===== src/rtl/dac_cfg_pkg.sv =====
// Shared command codes, word layout and FSM state encoding for the DAC command sequencer.
// Pure definitions: no latency, no backpressure.
package dac_cfg_pkg;

  localparam logic [3:0] CMD_SW_RESET = 4'hF;
  localparam logic [3:0] CMD_INT_REF  = 4'h7;
  localparam logic [3:0] CMD_WR_UPD   = 4'h3;

  localparam int WORD_CMD_LSB  = 20;
  localparam int WORD_ADDR_LSB = 16;
  localparam int WORD_CODE_LSB = 0;

  localparam logic [2:0] ST_IDLE     = 3'd0;
  localparam logic [2:0] ST_INIT_RST = 3'd1;
  localparam logic [2:0] ST_SETTLE   = 3'd2;
  localparam logic [2:0] ST_INIT_REF = 3'd3;
  localparam logic [2:0] ST_CH_WR    = 3'd4;
  localparam logic [2:0] ST_GAP      = 3'd5;
  localparam logic [2:0] ST_DONE     = 3'd6;

  function automatic logic [31:0] make_word(input logic [3:0]  cmd,
                                            input logic [3:0]  addr,
                                            input logic [15:0] code);
    logic [31:0] w;
    w = '0;
    w[WORD_CMD_LSB  +: 4]  = cmd;
    w[WORD_ADDR_LSB +: 4]  = addr;
    w[WORD_CODE_LSB +: 16] = code;
    return w;
  endfunction

endpackage


===== src/rtl/dac_ch_regfile.sv =====
// Per-channel DAC code store with write decode, bypassed read mux and (DAC_DIRTY_ONLY_EN) dirty bits.
// Write takes effect next cycle; read is combinational and sees a same-cycle write. No backpressure.
module dac_ch_regfile #(
  parameter int NUM_CH = 8,
  parameter int CODE_W = 16
) (
  input  logic              clk_i,
  input  logic              rst_n,
  input  logic              wr_en_i,
  input  logic [3:0]        wr_addr_i,
  input  logic [CODE_W-1:0] wr_data_i,
  input  logic [3:0]        rd_addr_i,
  output logic [15:0]       rd_code_o
`ifdef DAC_DIRTY_ONLY_EN
  ,
  input  logic              clr_en_i,
  input  logic [3:0]        clr_addr_i,
  output logic [NUM_CH-1:0] dirty_o
`endif
);

  logic [CODE_W-1:0] code_q [NUM_CH];
  logic [CODE_W-1:0] rd_raw;

  always_ff @(posedge clk_i or negedge rst_n) begin
    if (!rst_n) begin
      for (int i = 0; i < NUM_CH; i++) code_q[i] <= '0;
    end else begin
      for (int i = 0; i < NUM_CH; i++)
        if (wr_en_i && wr_addr_i == 4'(i)) code_q[i] <= wr_data_i;
    end
  end

  // A write landing while the word is being captured must be the value that goes out.
  always_comb begin
    rd_raw = '0;
    for (int i = 0; i < NUM_CH; i++)
      if (rd_addr_i == 4'(i)) rd_raw = code_q[i];
    if (wr_en_i && wr_addr_i == rd_addr_i && int'(wr_addr_i) < NUM_CH) rd_raw = wr_data_i;
    rd_code_o = 16'(rd_raw) << (16 - CODE_W);
  end

`ifdef DAC_DIRTY_ONLY_EN
  always_ff @(posedge clk_i or negedge rst_n) begin
    if (!rst_n) begin
      dirty_o <= '1;
    end else begin
      for (int i = 0; i < NUM_CH; i++) begin
        if (wr_en_i && wr_addr_i == 4'(i))        dirty_o[i] <= 1'b1;
        else if (clr_en_i && clr_addr_i == 4'(i)) dirty_o[i] <= 1'b0;
      end
    end
  end
`endif

endmodule


===== src/rtl/dac_cmd_sequencer.sv =====
// DAC init + per-channel write-and-update word sequencer; DAC_DIRTY_ONLY_EN sends only changed channels.
// Word valid one cycle after state entry, GAP_CYC idle cycles after each transfer; holds word while ready low.
module dac_cmd_sequencer
  import dac_cfg_pkg::*;
#(
  parameter int NUM_CH     = 8,
  parameter int CODE_W     = 16,
  parameter int GAP_CYC    = 4,
  parameter int SETTLE_CYC = 64
) (
  input  logic              clk_i,
  input  logic              rst_n,
  input  logic              start_i,
  input  logic              ch_wr_en_i,
  input  logic [3:0]        ch_wr_addr_i,
  input  logic [CODE_W-1:0] ch_wr_data_i,
  output logic              busy_o,
  output logic              done_o,
  output logic [31:0]       sdo_data_o,
  output logic              sdo_valid_o,
  input  logic              sdo_ready_i
);

  localparam bit NO_GAP = (GAP_CYC == 0);

  logic [2:0]        state, ret_state;
  logic              ret_all;
  logic [3:0]        ch_idx;
  logic [15:0]       cnt;
  logic              init_done, start_q;
  logic [15:0]       rd_code;
  logic [NUM_CH-1:0] send_mask;
  logic              any_first, any_next, present, xfer, start_pulse;
  logic [3:0]        first_idx, next_idx;
  logic [31:0]       word;

`ifdef DAC_DIRTY_ONLY_EN
  dac_ch_regfile #(.NUM_CH(NUM_CH), .CODE_W(CODE_W)) u_regfile (
    .clk_i(clk_i), .rst_n(rst_n),
    .wr_en_i(ch_wr_en_i), .wr_addr_i(ch_wr_addr_i), .wr_data_i(ch_wr_data_i),
    .rd_addr_i(ch_idx), .rd_code_o(rd_code),
    .clr_en_i(xfer && state == ST_CH_WR), .clr_addr_i(ch_idx), .dirty_o(send_mask)
  );
`else
  dac_ch_regfile #(.NUM_CH(NUM_CH), .CODE_W(CODE_W)) u_regfile (
    .clk_i(clk_i), .rst_n(rst_n),
    .wr_en_i(ch_wr_en_i), .wr_addr_i(ch_wr_addr_i), .wr_data_i(ch_wr_data_i),
    .rd_addr_i(ch_idx), .rd_code_o(rd_code)
  );
  assign send_mask = '1;
`endif

  assign start_pulse = start_i && !start_q;
  assign xfer        = sdo_valid_o && sdo_ready_i;
  assign present     = (state == ST_INIT_RST) || (state == ST_INIT_REF) || (state == ST_CH_WR);
  assign busy_o      = (state != ST_IDLE) && (state != ST_DONE);
  assign done_o      = (state == ST_DONE);

  // Lowest channel to send overall, and lowest one after the current index; skipping is free.
  always_comb begin
    any_first = 1'b0;
    first_idx = '0;
    any_next  = 1'b0;
    next_idx  = '0;
    for (int i = NUM_CH - 1; i >= 0; i--) begin
      if (send_mask[i]) begin
        any_first = 1'b1;
        first_idx = 4'(i);
      end
      if (send_mask[i] && 4'(i) > ch_idx) begin
        any_next = 1'b1;
        next_idx = 4'(i);
      end
    end
  end

  always_comb begin
    case (state)
      ST_INIT_RST: word = make_word(CMD_SW_RESET, 4'd0, 16'h0000);
      ST_INIT_REF: word = make_word(CMD_INT_REF, 4'd0, 16'h0001);
      default:     word = make_word(CMD_WR_UPD, ch_idx, rd_code);
    endcase
  end

  always_ff @(posedge clk_i or negedge rst_n) begin
    if (!rst_n) begin
      state       <= ST_IDLE;
      ret_state   <= ST_IDLE;
      ret_all     <= 1'b0;
      ch_idx      <= '0;
      cnt         <= '0;
      init_done   <= 1'b0;
      start_q     <= 1'b0;
      sdo_valid_o <= 1'b0;
      sdo_data_o  <= '0;
    end else begin
      start_q <= start_i;

      if (xfer) begin
        sdo_valid_o <= 1'b0;
      end else if (present && !sdo_valid_o) begin
        sdo_valid_o <= 1'b1;
        sdo_data_o  <= word;
      end

      case (state)
        ST_IDLE, ST_DONE: begin
          if (!start_pulse) begin
            state <= ST_IDLE;
          end else if (!init_done) begin
            state <= ST_INIT_RST;
          end else begin
            state  <= any_first ? ST_CH_WR : ST_DONE;
            ch_idx <= first_idx;
          end
        end
        ST_INIT_RST: if (xfer) begin
          cnt       <= '0;
          state     <= NO_GAP ? ST_SETTLE : ST_GAP;
          ret_state <= ST_SETTLE;
        end
        ST_SETTLE: begin
          if (cnt == 16'(SETTLE_CYC - 1)) state <= ST_INIT_REF;
          else                            cnt   <= cnt + 16'd1;
        end
        ST_INIT_REF: if (xfer) begin
          init_done <= 1'b1;
          cnt       <= '0;
          ret_state <= ST_CH_WR;
          ret_all   <= 1'b1;
          if (!NO_GAP)        state <= ST_GAP;
          else begin
            state  <= any_first ? ST_CH_WR : ST_DONE;
            ch_idx <= first_idx;
          end
        end
        ST_CH_WR: if (xfer) begin
          cnt       <= '0;
          ret_state <= ST_CH_WR;
          ret_all   <= 1'b0;
          if (!NO_GAP)       state <= ST_GAP;
          else begin
            state  <= any_next ? ST_CH_WR : ST_DONE;
            ch_idx <= next_idx;
          end
        end
        ST_GAP: begin
          if (cnt != 16'(GAP_CYC - 1)) begin
            cnt <= cnt + 16'd1;
          end else if (ret_state != ST_CH_WR) begin
            cnt   <= '0;
            state <= ret_state;
          end else if (ret_all) begin
            state  <= any_first ? ST_CH_WR : ST_DONE;
            ch_idx <= first_idx;
          end else begin
            state  <= any_next ? ST_CH_WR : ST_DONE;
            ch_idx <= next_idx;
          end
        end
        default: state <= ST_IDLE;
      endcase
    end
  end

endmodule


===== config.mk =====
export PLATFORM = asap7
export DESIGN_NAME = dac_cmd_sequencer
export DESIGN_NICKNAME = d
export VERILOG_FILES = /design/src/rtl/dac_cfg_pkg.sv /design/src/rtl/dac_ch_regfile.sv /design/src/rtl/dac_cmd_sequencer.sv
export SDC_FILE = /design/constraint.sdc
export NUM_CORES = 1
export LEC_CHECK = 0
export BUFFER_PORTS_ARGS = -buffer_cell BUFx2_ASAP7_75t_R
export CORE_UTILIZATION = 60
export CORNER = TC
export DETAILED_ROUTE_END_ITERATION = 6
export HOLD_SLACK_MARGIN = 15.0
export PLACE_DENSITY = 0.81
export SYNTH_ARGS = -nofsm -noshare
export SYNTH_HDL_FRONTEND = slang
export SYNTH_HIERARCHICAL = 1
export SYNTH_MINIMUM_KEEP_SIZE = 0
export SYNTH_SLANG_ARGS = --single-unit
export TNS_END_PERCENT = 10

===== constraint.sdc =====
# times in ps, capacitances in fF
create_clock -name clk_i -period 450 [get_ports clk_i]
set_input_delay 90 -clock clk_i [delete_from_list [all_inputs] [get_ports clk_i]]
set_output_delay 90 -clock clk_i [all_outputs]
set_load 2 [all_outputs]

==> flow_summary.rst, run 1 <==
.. list-table::
   :header-rows: 1

   * - Metric
     - Value
   * - Result of the run
     - complete, no violations
   * - TritonCTS buffer count
     - 17
   * - Number of stages on the worst setup path
     - 9
   * - Overall die area
     - 301 um2
   * - Req. time, crit path
     - 526 ps
   * - Clock sink count
     - 178
   * - Total of buffers placed on input and output ports
     - 50
   * - Routed Wire Length
     - 2800 um
   * - Headroom to the max-slew limit
     - 27.5%
   * - CP Cell Sequence
     - INVx1 > BUFx3 > XNOR2x2 > NAND2x2 > NOR2x2 > AO221x1 > OA21x2 > AND4x1 > AO21x1
   * - Distinct cell type count after synthesis
     - 39
   * - Number of gates resized after cts
     - 0
   * - Flip-flop and latch count after synthesis
     - 178
   * - Clock root cell
     - BUFx4_ASAP7_75t_R
   * - Reg clk slew, reported paths
     - 17 ps
   * - Time the final worst path needs with I/O delays and setup
     - 376 ps
   * - Reported leakage power
     - 103 nW
   * - Post-DR vias/cell
     - 7.58
   * - Setup TNS
     - 0 ps
   * - Period utilisation layout
     - 83.4%
   * - Final-report max-slew violation count
     - 0
   * - Capture point of the worst reg-to-reg path
     - sdo_data_o[13]
   * - Synthesis Warnings
     - 33
   * - Vias in the first global route
     - 8771
   * - Dpl hpwl
     - 1850 um
   * - Max Cap Violations
     - 0
   * - Count of endpoints failing hold in the final timing report
     - 0
   * - Seq/Total Area, Yosys
     - 47.6%
   * - Crit-path max FO
     - 16
   * - Reg-to-reg slack, setup
     - 74 ps
   * - Initial Util
     - 61.1%
   * - R2R depth
     - 9
   * - Largest voltage drop on the vdd net
     - 9420 uV
   * - Worst path top cell family by delay
     - buffers and inverters
   * - Top achievable clock speed
     - 2660 MHz
   * - Die Width
     - 17.4 um
   * - Final routed DRC violation total
     - 0
   * - Total buffers and inverters traversed by the critical path
     - 2
   * - Htree depth
     - 4
   * - Post CTS Setup Buffer Count
     - 0
   * - Post-cts hold buffer count
     - 1
   * - Final weighted congestion of routability-driven global placement
     - 0.569
   * - Count of final setup violators
     - 0
   * - Syn avg cell area
     - 0.145 um2
   * - Start of the worst register-to-register path
     - ch_idx[1]
   * - Buffers from clock root to sink, at most
     - 2
   * - Worst setup endpoint
     - sdo_data_o[13]
   * - Row Count
     - 56
   * - Unrepaired setup endpoints after global routing
     - false
   * - Category of the most critical setup path
     - register to register
   * - Synth-to-layout area growth
     - 11.2%
   * - Cell area after placement
     - 152 um2
   * - Fraction of final layout cells sized beyond drive strength 1
     - 23.9%
   * - Worst setup path start
     - ch_idx[1]
   * - DRT antenna net count
     - 0
   * - Tot GR Track Use
     - 11.4%
   * - Kind of end point of the critical path
     - register
   * - Design Area, Final
     - 158 um2
   * - Wire length per cell
     - 2.15 um
   * - Num ports
     - 60
   * - Gate count of the mapped netlist
     - 977
   * - Diode count
     - 0
   * - Clock Latency Late Sink
     - 86 ps
   * - Post-layout net count
     - 1200
   * - TritonCTS clock tree
     - built
   * - Initial detailed-routing violation count
     - 320
   * - Layout Skew
     - 6.30 ps
   * - Die Span Y
     - 17.4 um
   * - Maximum number of pins on one net before global-route repair
     - 80
   * - Critical path's largest stage delay
     - 77 ps
   * - Most frequent cells in the layout
     - DFFASRHQNx1_ASAP7_75t_R (178), TIEHIx1_ASAP7_75t_R (178), NAND2x1_ASAP7_75t_R (126), OA21x2_ASAP7_75t_R (119), INVx1_ASAP7_75t_R (98)
   * - Power density over the cells
     - 12000 nW/um2
   * - First-pass iteration count of the detailed router
     - 4
   * - First-pass GRT wire length
     - 4470 um
   * - Total power consumption of the routed design
     - 1.90 mW
   * - Slowest stage cell, crit path
     - DFFASRHQNx1_ASAP7_75t_R
   * - Slew at the pin closest to its max-slew limit
     - 232 ps
   * - Grt ovf
     - 0
   * - Worst hold path type
     - input pin to register
   * - Placeable core area
     - 232 um2
   * - Synthesized area
     - 142 um2
   * - Signal arrival time at the worst endpoint
     - 451 ps
   * - Startpoint kind of the worst setup timing path
     - register
   * - Vias
     - 9845
[kinds of logic (layout without fill, tap and decap cells)]
logic type / Yosys count / count (layout) / synth area share, %
flops: 178 / 178 / 47.6
other cells: 3 / 194 / 0.0926
buf+inv: 190 / 209 / 8.06
simple gates: 289 / 289 / 18.5
compound gates: 313 / 313 / 25.2
xor+xnor: 4 / 4 / 0.463
[flip-flops by register name, indices dropped and copies added, names as in the netlist]
name / cells
state: 3
cnt: 16
sdo_data_o: 22
ch_idx: 3
init_done: 1
ret_all: 1
u_regfile/code_q: 128
start_q: 1
sdo_valid_o: 1
ret_state: 2
[worst reg2reg max path, delay by kind of cell, from the launching register on]
kind | cells | stage delay (ps)
compound gates | 3 | 83
simple gates | 3 | 79
buf+inv | 2 | 86
flops | 1 | 77
xor+xnor | 1 | 44
[final cells by class]
type	count	area, um2
fillers	1174	74.4
flip-flops and latches	178	67.5
multi-input cells	606	62.6
tie cells	194	8.49
repair buffers	77	6.14
inverters	101	4.46
clock buffers	22	3.97
well taps	112	3.27
clock inverters	9	1.11
[where the power goes]
part | total [mW] | switching, mW | internal [mW]
clock network | 0.370 | 0.180 | 0.190
logic | 0.866 | 0.462 | 0.403
registers | 0.659 | 0.0913 | 0.568
[worst min path at each step]
stage | startpoint | endpoint | slack [ps] | cells after the start
3_5_place_dp | cnt[15] | cnt[15] | 62 | 1
5_1_grt | start_i | start_q | 23 | 2
2_1_floorplan | cnt[15] | cnt[15] | 58 | 1
6_report | start_i | start_q | 28 | 2
4_1_cts | rst_n | u_regfile/code_q[55] | 22 | 1
3_3_place_gp | cnt[9] | cnt[9] | 61 | 1
[synthesized netlist by cell type (all sizes together)]
cell type,n,area (um2)
AND5,5,0.583
TIEHI,2,0.0875
OA21,119,12.1
OR2,23,2.01
INV,101,4.46
OR5,2,0.233
AND2,15,1.31
AOI21,5,0.583
AND4,23,2.35
AOI211,13,2.27
XNOR2,3,0.481
OAI22,36,5.25
OA22,4,0.583
OA211,2,0.233
AO221,35,5.10
OA31,1,0.219
AND3,10,0.875
AO222,1,0.175
AO21,76,6.65
AO33,2,0.292
NAND2,127,11.2
NOR3,2,0.321
OR4,4,0.408
OR3,36,3.16
NAND3,1,0.160
DFFASRHQN,178,67.5
NOR2,41,3.65
TIELO,1,0.0437
OAI21,9,1.05
BUF,89,6.95
AO32,10,1.17
XOR2,1,0.175
[metal layers]
layer | wire [um] | track usage, % | vias up
M7 | 0 | 0 | -
M6 | 1 | 0 | 0
M5 | 40 | 2.00 | 2
M4 | 350 | 2.56 | 42
M3 | 1430 | 23.7 | 725
M2 | 977 | 27.6 | 5535
M1 | - | - | 3541
[through the flow]
| stage | instances | utilization (%) | hold slack, ps | worst slack (ps) |
|---|---|---|---|---|
| 2_1_floorplan | 1168 | - | 58.3 | 105 |
| 3_3_place_gp | 1266 | 65.7 | 61.4 | 67.7 |
| 3_5_place_dp | 1266 | 65.7 | 61.8 | 61.0 |
| 4_1_cts | 1298 | 67.9 | 22.1 | 77.0 |
| 5_1_grt | 1299 | 67.9 | 22.9 | 64.2 |
| 6_report | 1299 | 67.9 | 27.6 | 74.5 |
(Power assumes the default switching activity.)
==> inputs of run 2 (changes only) <==
- clock period: 450 -> 385 ps (I/O delays scaled with it)
==> flow_summary.rst, run 2 (same netlist as run 1, synthesis figures left out) <==
.. list-table::
   :header-rows: 1

   * - Metric
     - Value
   * - Result of the run
     - complete, no violations
   * - Category of the most critical setup path
     - register to register
   * - Wire length per cell
     - 2.23 um (+3.6%)
   * - Startpoint kind of the worst setup timing path
     - register
   * - Num ports
     - 60 (unchanged)
   * - Final routed DRC violation total
     - 0 (unchanged)
   * - Power density over the cells
     - 14200 nW/um2 (+18%)
   * - Vias in the first global route
     - 8775 (+0.046%)
   * - First-pass iteration count of the detailed router
     - 4 (unchanged)
   * - Fraction of final layout cells sized beyond drive strength 1
     - 24.5% (+0.57 points)
   * - Largest voltage drop on the vdd net
     - 9260 uV (-1.7%)
   * - Largest registers
     - u_regfile/code_q x128, sdo_data_o x22, cnt x16
   * - Req. time, crit path
     - 451 ps (-75 ps)
   * - Reg clk slew, reported paths
     - 20 ps (+4 ps)
   * - Kind of end point of the critical path
     - register
   * - Number of cells in the finished layout apart from fillers
     - 1308 (+0.69%)
   * - Diode count
     - 0 (unchanged)
   * - TritonCTS clock tree
     - built
   * - Final weighted congestion of routability-driven global placement
     - 0.586 (+3.0%)
   * - Headroom to the max-slew limit
     - 47.4% (+20 points)
   * - Portion of total power attributed to sequential cells
     - 34.4% (-0.4 points)
   * - Fillcell total
     - 1198 (+2.0%)
   * - Sw frac
     - 38.9% (+0.15 points)
   * - Period utilisation layout
     - 94.4% (+11 points)
   * - Count of endpoints failing hold in the final timing report
     - 0 (unchanged)
   * - Final-report max-slew violation count
     - 0 (unchanged)
   * - Largest reg by FF count
     - u_regfile/code_q
   * - DRT antenna net count
     - 0 (unchanged)
   * - Combinational fraction of design power
     - 45.4% (-0.3 points)
   * - Worst hold path type
     - input pin to async pin
   * - Maximum number of pins on one net before global-route repair
     - 60 (-25%)
   * - Clock root cell
     - BUFx4_ASAP7_75t_R
   * - Htree depth
     - 4 (unchanged)
   * - Max Cap Violations
     - 0 (unchanged)
   * - Slew at the pin closest to its max-slew limit
     - 168 ps (-63.9 ps)
   * - Vias
     - 9957 (+1.1%)
   * - Flip-flop count of the largest register after layout
     - 128 (unchanged)
   * - Buffers from clock root to sink, at most
     - 2 (unchanged)
   * - Count of final setup violators
     - 0 (unchanged)
   * - Number of gates resized after cts
     - 0 (unchanged)
   * - Layout Skew
     - 6.54 ps (+0.240 ps)
   * - Initial detailed-routing violation count
     - 238 (-26%)
   * - Number of instances in the placed design
     - 1273 (+0.55%)
   * - Row Count
     - 56 (unchanged)
   * - Synth-to-layout area growth
     - 12.2%
   * - Reported leakage power
     - 105 nW (+1.5%)
   * - TritonCTS buffer count
     - 17 (unchanged)
   * - Switching pwr
     - 875 uW (+19%)
   * - Time the final worst path needs with I/O delays and setup
     - 363 ps (-12.1 ps)
   * - Tot GR Track Use
     - 11.8% (+0.43 points)
   * - Most frequent cells in the layout
     - DFFASRHQNx1_ASAP7_75t_R (178), TIEHIx1_ASAP7_75t_R (178), NAND2x1_ASAP7_75t_R (126), OA21x2_ASAP7_75t_R (119), INVx1_ASAP7_75t_R (98)
   * - Overall die area
     - 301 um2 (unchanged)
   * - Placeable core area
     - 232 um2 (unchanged)
   * - Crit-path max FO
     - 21 (+5)
   * - Die Span Y
     - 17.4 um (unchanged)
   * - Hold_ws
     - 17.5 ps (-10.0 ps)
   * - Post-DR vias/cell
     - 7.61 (+0.44%)
   * - Routed Wire Length
     - 2920 um (+4.3%)
   * - Top achievable clock speed
     - 2750 MHz (+3.3%)
   * - Unrepaired setup endpoints after global routing
     - false
   * - Clock sink count
     - 178 (unchanged)
   * - Clock Latency Late Sink
     - 87 ps (+2 ps)
   * - Clock power frac
     - 20.2% (+0.7 points)
   * - Initial Util
     - 61.1% (unchanged)
   * - Signal arrival time at the worst endpoint
     - 429 ps (-22 ps)
   * - Die Width
     - 17.4 um (unchanged)
   * - Internal Pwr Total
     - 1.37 mW (+18%)
   * - Dpl hpwl
     - 1940 um (+4.9%)
   * - Setup TNS
     - 0 ps (unchanged)
   * - Total of buffers placed on input and output ports
     - 50 (unchanged)
   * - Post-layout net count
     - 1208 (+0.67%)
   * - First-pass GRT wire length
     - 4590 um (+2.7%)
   * - Utilization after layout
     - 68.6% (+0.63 points)
   * - Grt ovf
     - 0 (unchanged)
run 2: changes by cell type in the layout (fill, tap and decap cells not counted), sizes merged:
cell,change
BUF,+7
CKINVDC,+2
run 2: worst paths after layout:
check / start / slack [ps] / cells after the start / end
min reg2reg: cnt[11] / 61 / 1 / cnt[11]
min: rst_n / 18 / 2 / u_regfile/code_q[54]
min in group clk_i: ch_wr_data_i[5] / 24 / 2 / u_regfile/code_q[101]
max reg2reg: ch_idx[1] / 22 / 8 / sdo_data_o[7]
max: ch_idx[1] / 22 / 8 / sdo_data_o[7]
max in group asynchronous: rst_n / 245 / 3 / u_regfile/code_q[0]
run 2: timing repair:
item	in CTS	in global routing
hold buffers	3	0
setup buffers	0	0
endpoints found under the hold margin	54	0
run 2: metrics by stage:
stage	power, mW	area, um2	setup slack [ps]
after detailed placement	1.79	153	27.2
after global routing	2.32	159	11.3
after floorplan	1.65	150	40.2
after global placement	1.78	153	32.3
final	2.25	159	21.6
after CTS	2.24	159	20.9
run 2: layout make-up:
| cell class | instances | area [um2] | area share, % |
|---|---|---|---|
| clock buffer | 21 | 4.02 | 2.53 |
| clock inverter | 11 | 1.76 | 1.11 |
| tie | 194 | 8.49 | 5.34 |
| sequential | 178 | 67.5 | 42.4 |
| multi-input combinational | 606 | 62.6 | 39.4 |
| tap | 112 | 3.27 | 2.05 |
| inverter | 101 | 4.46 | 2.81 |
| timing repair buffer | 85 | 6.88 | 4.33 |
run 2: worst max-delay path, stage by stage (launching register included):
cell and delay, ps:
DFFASRHQNx1_ASAP7_75t_R 74, INVx1_ASAP7_75t_R 38, INVx2_ASAP7_75t_R 35, AND2x2_ASAP7_75t_R 56, AO221x1_ASAP7_75t_R 40, AO221x1_ASAP7_75t_R 28, OA21x2_ASAP7_75t_R 22, AND4x1_ASAP7_75t_R 30
AO21x1_ASAP7_75t_R 17
run 2: metal layers:
metal	up-vias	wire length (um)	GRT usage, %
M1	3558	-	-
M2	5553	1000	29.0
M3	792	1480	24.2
M4	52	381	2.91
M5	2	47	2.01
M6	0	2	0
M7	-	0	0
run 2: power by group through the flow:
stage	registers [mW]	logic (mW)	clock network [mW]
floorplan	0.766	0.886	0
global placement	0.783	1.00	0
detailed placement	0.783	1.01	0
CTS	0.772	1.01	0.456
global route	0.780	1.07	0.471
finish	0.774	1.02	0.454
==> inputs of run 3 (changes only) <==
- clock period: 385 -> 421 ps (I/O delays scaled with it)
==> flow_summary.rst, run 3 (same netlist as run 1, synthesis figures left out) <==
.. list-table::
   :header-rows: 1

   * - Metric
     - Value
   * - Count of endpoints failing hold in the final timing report
     - 0 (unchanged)
   * - Die Span Y
     - 17.4 um (unchanged)
   * - Post-Place Setup Slack
     - 40.3 ps (+13.1 ps)
   * - Diode count
     - 0 (unchanged)
   * - Critical path's largest stage delay
     - 77 ps (+2 ps)
   * - Largest voltage drop on the vdd net
     - 10500 uV (+13%)
   * - Grt ovf
     - 0 (unchanged)
   * - Signal arrival time at the worst endpoint
     - 438 ps (+9 ps)
   * - Final-report max-slew violation count
     - 0 (unchanged)
   * - Overall die area
     - 301 um2 (unchanged)
   * - Slowest stage cell, crit path
     - DFFASRHQNx1_ASAP7_75t_R
   * - Htree depth
     - 4 (unchanged)
   * - Num ports
     - 60 (unchanged)
   * - Unrepaired setup endpoints after global routing
     - false
   * - Layout Skew
     - 6.37 ps (-0.168 ps)
   * - Post-layout net count
     - 1201 (-0.58%)
   * - Row Count
     - 56 (unchanged)
   * - Number of stages on the worst setup path
     - 9 (+1)
   * - Placeable core area
     - 232 um2 (unchanged)
   * - Power density over the cells
     - 13100 nW/um2 (-7.7%)
   * - Clock Latency Late Sink
     - 87 ps (about the same)
   * - Maximum number of pins on one net before global-route repair
     - 59 (-1.7%)
   * - Period utilisation layout
     - 88.7% (-5.7 points)
   * - Buffers from clock root to sink, at most
     - 2 (unchanged)
   * - Headroom to the max-slew limit
     - 49.5% (+2.0 points)
   * - Crit-path max FO
     - 16 (-24%)
   * - WHS Path Cells
     - 2
   * - Clock root cell
     - BUFx4_ASAP7_75t_R
   * - Worst setup margin
     - 47.5 ps (+25.9 ps)
   * - Wire length per cell
     - 2.20 um (-1.5%)
   * - Final routed DRC violation total
     - 0 (unchanged)
   * - Setup TNS
     - 0 ps (unchanged)
   * - Slew at the pin closest to its max-slew limit
     - 162 ps (-6.54 ps)
   * - Reg clk slew, reported paths
     - 17 ps (-3 ps)
   * - Total buffers and inverters traversed by the critical path
     - 2 (unchanged)
   * - Total of buffers placed on input and output ports
     - 50 (unchanged)
   * - Kind of end point of the critical path
     - register
   * - Req. time, crit path
     - 486 ps (+35 ps)
   * - Largest registers
     - u_regfile/code_q x128, sdo_data_o x22, cnt x16
   * - Fillcell total
     - 1200 (+0.17%)
   * - Start of the worst register-to-register path
     - ch_idx[1]
   * - Largest reg by FF count
     - u_regfile/code_q
   * - Die Width
     - 17.4 um (unchanged)
   * - Time the final worst path needs with I/O delays and setup
     - 373 ps (+10.1 ps)
   * - Clock sink count
     - 178 (unchanged)
   * - Routed Wire Length
     - 2860 um (-2.1%)
   * - Final weighted congestion of routability-driven global placement
     - 0.570 (-2.6%)
   * - Area used by multi-input combinational logic
     - 62.6 um2 (unchanged)
   * - Most frequent cells in the layout
     - DFFASRHQNx1_ASAP7_75t_R (178), TIEHIx1_ASAP7_75t_R (178), NAND2x1_ASAP7_75t_R (126), OA21x2_ASAP7_75t_R (119), INVx1_ASAP7_75t_R (98)
   * - Reported leakage power
     - 104 nW (-0.68%)
   * - R2R depth
     - 9 (+1)
   * - First-pass iteration count of the detailed router
     - 4 (unchanged)
   * - Vias
     - 9856 (-1.0%)
   * - Synth-to-layout area growth
     - 11.6%
   * - Dpl hpwl
     - 1880 um (-3.4%)
   * - Startpoint of the tightest hold check path
     - start_i
   * - Post-DR vias/cell
     - 7.58 (-0.41%)
   * - TritonCTS buffer count
     - 17 (unchanged)
   * - TritonCTS clock tree
     - built
   * - DRT antenna net count
     - 0 (unchanged)
   * - Result of the run
     - complete, no violations
   * - Startpoint kind of the worst setup timing path
     - register
   * - Category of the most critical setup path
     - register to register
   * - Fraction of final layout cells sized beyond drive strength 1
     - 24.0% (-0.51 points)
   * - Worst hold path type
     - input pin to register
   * - Tot GR Track Use
     - 11.6% (-0.28 points)
   * - Post CTS Setup Buffer Count
     - 0 (unchanged)
   * - CP Cell Sequence
     - INVx1 > BUFx3 > XNOR2x2 > NAND2x2 > NOR2x2 > AO221x1 > OA21x2 > AND4x1 > AO21x1
   * - Top achievable clock speed
     - 2680 MHz (-2.7%)
   * - Worst setup path start
     - ch_idx[1]
   * - Area taken by flip-flops and latches
     - 67.5 um2 (unchanged)
   * - Max Cap Violations
     - 0 (unchanged)
   * - Initial Util
     - 61.1% (unchanged)
   * - Worst path top cell family by delay
     - simple AND/OR/NAND/NOR gates
   * - First-pass GRT wire length
     - 4490 um (-2.2%)
   * - Flip-flop count of the largest register after layout
     - 128 (unchanged)
   * - Initial detailed-routing violation count
     - 232 (-2.5%)
   * - Vias in the first global route
     - 8839 (+0.73%)
   * - Count of final setup violators
     - 0 (unchanged)
## run 3: cell count changes in the layout (fill, tap and decap cells not counted), moves of 2 or more
cell / change
INVx5_ASAP7_75t_R: -2
BUFx10_ASAP7_75t_R: +2
INVx6_ASAP7_75t_R: +4
BUFx3_ASAP7_75t_R: -5
INVx3_ASAP7_75t_R: -2
CKINVDCx6p67_ASAP7_75t_R: -2
BUFx2_ASAP7_75t_R: -2
## run 3: final timing paths
| check | end | slack, ps |
|---|---|---|
| worst max register to register | sdo_data_o[13] | 48 |
| worst min-delay path | start_q | 20 |
| worst max-delay path | sdo_data_o[13] | 48 |
| worst min register to register | cnt[9] | 61 |
| max in group asynchronous | u_regfile/code_q[91] | 275 |
| min in group asynchronous | u_regfile/code_q[102] | 27 |
## run 3: what timing repair did
| item | in CTS | in global routing |
|---|---|---|
| endpoints found under the setup margin | 0 | 0 |
| gates resized for setup | 0 | 0 |
| hold endpoints to repair | 7 | 0 |
| hold buffers | 2 | 0 |
## run 3: metrics by stage
stage	hold slack, ps	total power [mW]	std cells	utilization [%]	instance area, um2
after floorplan	58.3	1.51	1168	-	150
after global placement	61.0	1.62	1267	65.7	152
after detailed placement	61.6	1.64	1267	65.7	152
after CTS	18.2	2.06	1300	68.2	158
after global routing	15.3	2.13	1300	68.2	158
final	20.5	2.07	1300	68.2	158
## run 3: layout make-up
type / instances / area share [%]
Timing Repair Buffer: 78 / 3.94
Inverter: 101 / 2.82
Sequential cell: 178 / 42.7
Multi-Input combinational cell: 606 / 39.6
Clock inverter: 9 / 0.784
Clock buffer: 22 / 2.76
Tap cell: 112 / 2.07
Tie cell: 194 / 5.37
## run 3: report_power, final
part	total, mW	internal [mW]	switching (mW)
combinational	0.926	0.433	0.493
clock	0.431	0.228	0.203
sequential	0.708	0.607	0.101
total	2.07	1.27	0.797
## run 3: per-layer routing
layer	vias to the layer above	global-route usage [%]	wire length, um
M6	0	0	0
M4	65	2.62	369
M5	0	2.54	60
M1	3542	-	-
M3	713	24.0	1460
M7	-	0	0
M2	5536	27.5	962
## run 3: worst register-to-register path, stage by stage (launching register included)
cell and delay [ps]:
DFFASRHQNx1_ASAP7_75t_R 77, INVx1_ASAP7_75t_R 41, BUFx3_ASAP7_75t_R 41, XNOR2x2_ASAP7_75t_R 34, NAND2x2_ASAP7_75t_R 19, NOR2x2_ASAP7_75t_R 38, AO221x1_ASAP7_75t_R 37, OA21x2_ASAP7_75t_R 22
AND4x1_ASAP7_75t_R 30, AO21x1_ASAP7_75t_R 17
